`src/rtl/fifo_pkg.sv`:
```
// Shared types and pointer-code helpers for the dual-clock FIFO controllers.
package fifo_pkg;

    localparam int FIFO_ADDR_WIDTH = 6;

    typedef logic [FIFO_ADDR_WIDTH:0] ptr_t;

    // Width-agnostic: pass narrower pointers zero-extended and truncate the result.
    function automatic logic [31:0] bin2gray(input logic [31:0] bin);
        return bin ^ (bin >> 1);
    endfunction

    function automatic logic [31:0] gray2bin(input logic [31:0] gray);
        logic [31:0] bin;
        logic        acc;
        acc = 1'b0;
        for (int i = 31; i >= 0; i--) begin
            acc    = acc ^ gray[i];
            bin[i] = acc;
        end
        return bin;
    endfunction

endpackage

```
`src/rtl/fifo_wr_ctrl_gray2bin_conv.sv`:
```
// Combinational Gray-to-binary converter; each binary bit is the XOR of all Gray bits at or above it.
module gray2bin_conv #(
    parameter int W = 7
) (
    input  logic [W-1:0] gray,
    output logic [W-1:0] bin
);

    genvar gi;
    generate
        for (gi = 0; gi < W; gi++) begin : g_bit
            assign bin[gi] = ^gray[W-1:gi];
        end
    endgenerate

endmodule

```
`src/rtl/fifo_wr_ctrl.sv`:
```
// Write-side controller of the dual-clock FIFO: write pointer, memory strobe/address,
// full / almost_full / level flags and a sticky overflow flag, all in the write clock domain.
module fifo_wr_ctrl
    import fifo_pkg::*;
#(
    parameter int ADDR_WIDTH = FIFO_ADDR_WIDTH,
    parameter int AF_THRESH  = 56
) (
    input  logic                  clk,
    input  logic                  rst_n,
    input  logic                  wr_en,
    input  logic [ADDR_WIDTH:0]   rq2_rptr,
    input  logic                  clr_ovf,
    output logic                  mem_we,
    output logic [ADDR_WIDTH-1:0] waddr,
    output logic [ADDR_WIDTH:0]   wptr,
    output logic                  full,
    output logic                  almost_full,
    output logic [ADDR_WIDTH:0]   wlevel,
    output logic                  overflow
);

    typedef logic [ADDR_WIDTH:0] wptr_t;

    localparam wptr_t AF_LEVEL = wptr_t'(AF_THRESH);

    wptr_t wbin_reg;
    wptr_t wbin_next;
    wptr_t wgray_next;
    wptr_t rbin;
    wptr_t level_next;
    wptr_t full_cmp;
    logic  push;

    gray2bin_conv #(.W(ADDR_WIDTH + 1)) u_rptr_conv (
        .gray (rq2_rptr),
        .bin  (rbin)
    );

    // Gating with rst_n keeps the memory strobe quiet while the block is held in reset.
    always_comb begin
        push       = wr_en & ~full & rst_n;
        wbin_next  = wbin_reg + wptr_t'(push);
        wgray_next = wptr_t'(bin2gray(32'(wbin_next)));
        level_next = wbin_next - rbin;
        full_cmp   = {~rq2_rptr[ADDR_WIDTH -: 2], rq2_rptr[ADDR_WIDTH-2:0]};
    end

    assign mem_we = push;
    assign waddr  = wbin_reg[ADDR_WIDTH-1:0];

    // Flags look at next-state pointers so full asserts without a bubble after the last slot fills.
    always_ff @(posedge clk or negedge rst_n) begin
        if (!rst_n) begin
            wbin_reg    <= '0;
            wptr        <= '0;
            full        <= 1'b0;
            almost_full <= 1'b0;
            wlevel      <= '0;
            overflow    <= 1'b0;
        end else begin
            wbin_reg    <= wbin_next;
            wptr        <= wgray_next;
            full        <= (wgray_next == full_cmp);
            almost_full <= (level_next >= AF_LEVEL);
            wlevel      <= level_next;
            if (wr_en && full)
                overflow <= 1'b1;
            else if (clr_ovf)
                overflow <= 1'b0;
        end
    end

endmodule

```
`config.mk`:
```
export PLATFORM = ihp-sg13g2
export DESIGN_NAME = fifo_wr_ctrl
export DESIGN_NICKNAME = d
export VERILOG_FILES = /design/src/rtl/fifo_pkg.sv /design/src/rtl/fifo_wr_ctrl_gray2bin_conv.sv /design/src/rtl/fifo_wr_ctrl.sv
export SDC_FILE = /design/constraint.sdc
export NUM_CORES = 1
export LEC_CHECK = 0
export BUFFER_PORTS_ARGS = -buffer_cell sg13g2_buf_4
export CAP_MARGIN = 15
export CELL_PAD_IN_SITES_DETAIL_PLACEMENT = 1
export CELL_PAD_IN_SITES_GLOBAL_PLACEMENT = 1
export CORE_ASPECT_RATIO = 1.1
export CORE_MARGIN = 20
export CORE_UTILIZATION = 48
export CTS_BUF_LIST = sg13g2_buf_4 sg13g2_buf_8
export CTS_CLUSTER_DIAMETER = 50
export DETAILED_ROUTE_END_ITERATION = 6
export GPL_TIMING_DRIVEN = 1
export HOLD_SLACK_MARGIN = 0.05
export PLACE_DENSITY_LB_ADDON = 0.25
export SKIP_CTS_REPAIR_TIMING = 1
export SYNTH_ARGS = -nofsm -noshare
export SYNTH_HDL_FRONTEND = slang
export SYNTH_SLANG_ARGS = --single-unit
```
`constraint.sdc`:
```
create_clock -name clk -period 2.85 [get_ports clk]
set_input_delay 0.285 -clock clk [delete_from_list [all_inputs] [get_ports clk]]
set_output_delay 0.285 -clock clk [all_outputs]
set_load 0.05 [all_outputs]
```
Word-level counts from Yosys, hierarchy flattened
Index checks and enable logic that the tools add are counted.

Flip-flop bits (word level): 24. Output and inout bits: 24. Input bits: 11. Logic and storage cells: 25.

Equal/unequal tests: 1. Reductions and logical operators: 8. $lt $le $gt $ge: 1. Muxes and demuxes: 2. Add/subtract/negate cells: 2. Bitwise logic cells: 5.

Operators with widths (count): $add A7 B1 Y7 (1); $eq A7 B7 Y1 (1); $ge A7 B6 Y1 const B (1); $reduce_xor A7 Y1 (1); $sub A7 B7 Y7 (1); $xor A7 B6 Y7 (1); $reduce_xor A6 Y1 (1); $reduce_xor A5 Y1 (1); $reduce_xor A4 Y1 (1); $reduce_xor A3 Y1 (1); $and A1 B1 Y1 (2); $mux W1 (2); $not A2 Y2 (1); $reduce_bool A2 Y1 (1); $reduce_xor A2 Y1 (1); $logic_and A1 B1 Y1 (1); $not A1 Y1 (1).

Depth between registers and ports, before layout
Depth after elaboration: 6. Mapped depth: 11. Gate-level depth less buffers: 9.

Cells and area by module
A second synthesis with hierarchy kept.

Cells, all modules: 172. Area total of the unflattened synthesis: 2735.9 um^2.

By module, submodules not included: fifo_wr_ctrl (seq. area each 1126.7 um^2, area each 2583.5 um^2, instances 1, cells an instance 161); gray2bin_conv (seq. area each 0.0 um^2, area each 152.4 um^2, instances 1, cells an instance 11).

Worst setup path before layout
No wires, ideal clock.

Path type: flip-flop to flip-flop. Start point: register wbin_reg[1]. End point: register almost_full. Stages on the path, launching flop included: 11. Required time: 2732 ps. Period minus slack after synthesis: 2047 ps. Path buffers: 1. Slack: 803 ps. Setup time: 118 ps. Data arrival time: 1929 ps. Cell sequence: dfrbpq_1 buf_2 nand3_1 nor2_1 xnor2_1 inv_1 o21ai_1 a221oi_1 or3_1 nand4_1 mux2_1.

Longest elaborated chain between the ends: 3.

RTL lines: start: declaration (line fifo_wr_ctrl.sv:27) `wptr_t wbin_reg;`; start signal: assignment (line fifo_wr_ctrl.sv:62) `wbin_reg <= wbin_next;`; $add A7 B1 Y7 (line fifo_wr_ctrl.sv:43) `wbin_next = wbin_reg + wptr_t'(push);`; via wbin_next[3] (line fifo_wr_ctrl.sv:28) `wptr_t wbin_next;`; $sub A7 B7 Y7 (line fifo_wr_ctrl.sv:45) `level_next = wbin_next - rbin;`; $ge A7 B6 Y1 (line fifo_wr_ctrl.sv:65) `almost_full <= (level_next >= AF_LEVEL);`; end signal: assignment (line fifo_wr_ctrl.sv:65); end: declaration (line fifo_wr_ctrl.sv:18) `output logic almost_full,`.

The timed path passes the listed nets, and every way through them passes these cells. A chain may end at the register's enable or synchronous reset.

Worst setup path in the final report
Start point: register full. End point: register almost_full.

Longest elaborated chain between the ends: 6.

RTL lines: start: declaration (line fifo_wr_ctrl.sv:17) `output logic full,`; start signal: assignment (line fifo_wr_ctrl.sv:64) `full <= (wgray_next == full_cmp);`; $not A1 Y1 (line fifo_wr_ctrl.sv:42) `push = wr_en & ~full & rst_n;`; $and A1 B1 Y1 (2 in series) (line fifo_wr_ctrl.sv:42); $add A7 B1 Y7 (line fifo_wr_ctrl.sv:43); via wbin_next[3] (line fifo_wr_ctrl.sv:28); $sub A7 B7 Y7 (line fifo_wr_ctrl.sv:45); $ge A7 B6 Y1 (line fifo_wr_ctrl.sv:65).

The timed path passes the listed nets, and every way through them passes these cells.

==> run summary <==
Slew @ Worst Pin -> 0.408 ns
final WL -> 5.69 mm
CTS tree -> done
via count -> 1,281
Synth Cell Area -> 2670 µm²
PD cells -> 573 nW/µm²
Initial Util -> 52.7%
DRT iter0 DRCs -> 56
CP cell instances -> nand3b_1 -> nor2_1 -> xnor2_1 -> inv_1 -> o21ai_1 -> a221oi_1 -> or3_1 -> nand4_1 -> mux2_1
max-fanout violation count -> 0
worst min-delay path class -> in2async
vias per inst -> 5.99
row count -> 19
post-route setup TNS -> 0 ns
inserted tap cell count -> 0
largest net degree at the start of global routing -> 9
Die Ht -> 118 µm
Clock Latency Late Sink -> 0.19 ns
gpl congestion -> 0.519
Remaining DRCs -> 0
status -> finished clean
max-cap viol count -> 0
Required @ worst endpoint -> 2.92 ns
# port buffers -> 34
Setup CP Type -> reg2reg
RSZ-0062 raised after global routing -> no
final setup vio count -> 0
Hold Slack -> 0.273 ns
crit path launch type -> register
Mapped Cells -> 171
Multi-input gate area -> 1410 µm²
global-route wire length before repair -> 9.08 mm
Synth Area per Inst -> 15.6 µm²
depth of the most critical reg-to-reg path -> 9
Cell variety after synth -> 26
Area Overhead vs Synth -> 21.8%
# H-tree levels -> 2
Die X -> 111 µm
Post-Place Worst Slack -> 0.401 ns
# diodes -> 0
Crit-path slowest cell -> a221oi_1
maximum VDD drop -> 2830 µV
PnR worst setup slack -> 0.466 ns
Max Root-Sink Buffers -> 2
Register Area -> 1130 µm²
Max FO, Critical Path -> 8
Ports -> 35
fmax -> 419 MHz
Sink Count -> 23
CTS root buffer -> buf_4
Layout fillers -> 347
Slew Limit Fails -> 0
Clock Skews -> 0.00487 ns
DPL Wire Length -> 4.60 mm
Synthesized Nets -> 182
initial antenna violation count -> 0
post-synthesis sequential area ratio -> 42.2%
Final Hold Viols -> 0
DR WL/cell -> 26.6 µm
Die ar. -> 13,100 µm²
Reg clk slew, reported paths -> 0.04 ns
synthesis-stage register bit count -> 23
post-layout minimum cycle time -> 2.38 ns
LEAKAGE -> 110 nW
crit path capture type -> register
max incr delay on CP -> 0.37 ns
Slew HR -> 83.7%
Final nets -> 226
crit share post-route -> 83.7%
GRT overflow -> 0
Arr. time, crit path -> 2.45 ns
Tot GR Track Use -> 6.15%
CTS Buf Count -> 5
share of layout cells above drive strength 1 -> 18.2%
number of iterations in the first detailed-routing pass -> 4
core footprint -> 5070 µm²
vias in the first global route -> 1,326
Post-DRT Antenna Nets -> 0
Syn. warnings -> 1
==> critical path: cells and delay by family (launching register included) <==
family | cells | cell delay [ns]
AND/OR/NAND/NOR | 4 | 0.94
AO/OA/AOI/OAI | 2 | 0.45
flip-flops | 1 | 0.19
multiplexers | 1 | 0.18
XOR/XNOR | 1 | 0.31
buffers and inverters | 1 | 0.20
==> Yosys cell counts, drive strengths merged <==
master | number | share of area, %
nand2b | 2 | 0.68
xnor2 | 31 | 17
a22oi | 3 | 1.2
and4 | 1 | 0.54
buf | 7 | 2.3
o21ai | 12 | 4.1
dfrbpq | 23 | 42
nand3 | 7 | 2.4
nand3b | 2 | 0.95
a21oi | 4 | 1.4
nor4 | 7 | 2.9
inv | 14 | 2.9
nand2 | 11 | 3.0
xor2 | 6 | 3.3
a21o | 2 | 0.95
nor2b | 2 | 0.68
nand4 | 4 | 1.6
a221oi | 3 | 1.6
nor2 | 14 | 3.8
or4 | 3 | 1.6
mux2 | 2 | 1.4
nor3 | 7 | 2.4
or3 | 1 | 0.48
and2 | 3 | 1.0
==> power breakdown <==
| part | internal (W) | total, W | switching (W) |
|---|---|---|---|
| registers | 0.000663 | 0.000730 | 0.0000666 |
| logic | 0.000380 | 0.00100 | 0.000623 |
| clock network | 0.0000656 | 0.000131 | 0.0000653 |
| total | 0.00111 | 0.00186 | 0.000755 |
==> layout make-up <==
type	instances	area share [%]
flip-flops and latches	23	34.6
repair buffers	44	17.4
multi-input cells	127	43.3
clock inverters	1	0.167
inverters	14	2.34
clock buffers	5	2.23
==> cell families after synthesis <==
| kind of cell | count (synthesis) | share of synthesized area [%] |
|---|---|---|
| buffers and inverters | 21 | 5.16 |
| multiplexers | 2 | 1.36 |
| XOR/XNOR | 37 | 20.1 |
| AO/OA/AOI/OAI | 24 | 9.23 |
| flip-flops | 23 | 42.2 |
| AND/OR/NAND/NOR | 64 | 22.0 |
==> per-stage QoR <==
step / std cells / utilization [%] / total power [W] / area [µm²]
after floorplan: 171 / - / 0.00142 / 2670
after global placement: 208 / 62.7 / 0.00169 / 3180
after detailed placement: 208 / 62.7 / 0.00174 / 3180
after CTS: 214 / 64.2 / 0.00188 / 3260
after global routing: 214 / 64.2 / 0.00197 / 3260
final: 214 / 64.2 / 0.00186 / 3260
==> per-layer routing <==
layer / GRT usage, % / vias up / wire [µm]
Metal1: - / 687 / -
Metal2: 17.1 / 582 / 3330
Metal3: 8.61 / 12 / 2330
Metal4: 0 / 0 / 32
Metal5: 0 / - / 0
==> cells in the final DEF (no fill, tap or decap) <==
master	n
or4_1	3
a22oi_1	3
or3_1	1
buf_4	39
nor2_1	14
and2_1	3
nand4_1	4
nand2_1	11
nand3b_1	2
mux2_1	2
a221oi_1	3
nor3_1	7
nand3_1	7
buf_1	10
inv_1	15
xor2_1	6
nor2b_1	2
dfrbpq_1	23
nor4_1	7
nand2b_1	2
and4_1	1
a21o_1	2
o21ai_1	12
a21oi_1	4
xnor2_1	31
==> worst paths after layout <==
kind | startpoint | end | slack [ns]
worst max-delay path | full | almost_full | 0.47
max in group asynchronous | rst_n | almost_full | 2.04
min in group clk | wr_en | overflow | 0.31
worst max register to register | full | almost_full | 0.47
worst min register to register | overflow | overflow | 0.31
worst min-delay path | rst_n | wptr[2] | 0.27
Power figures use the tool's default switching activity.
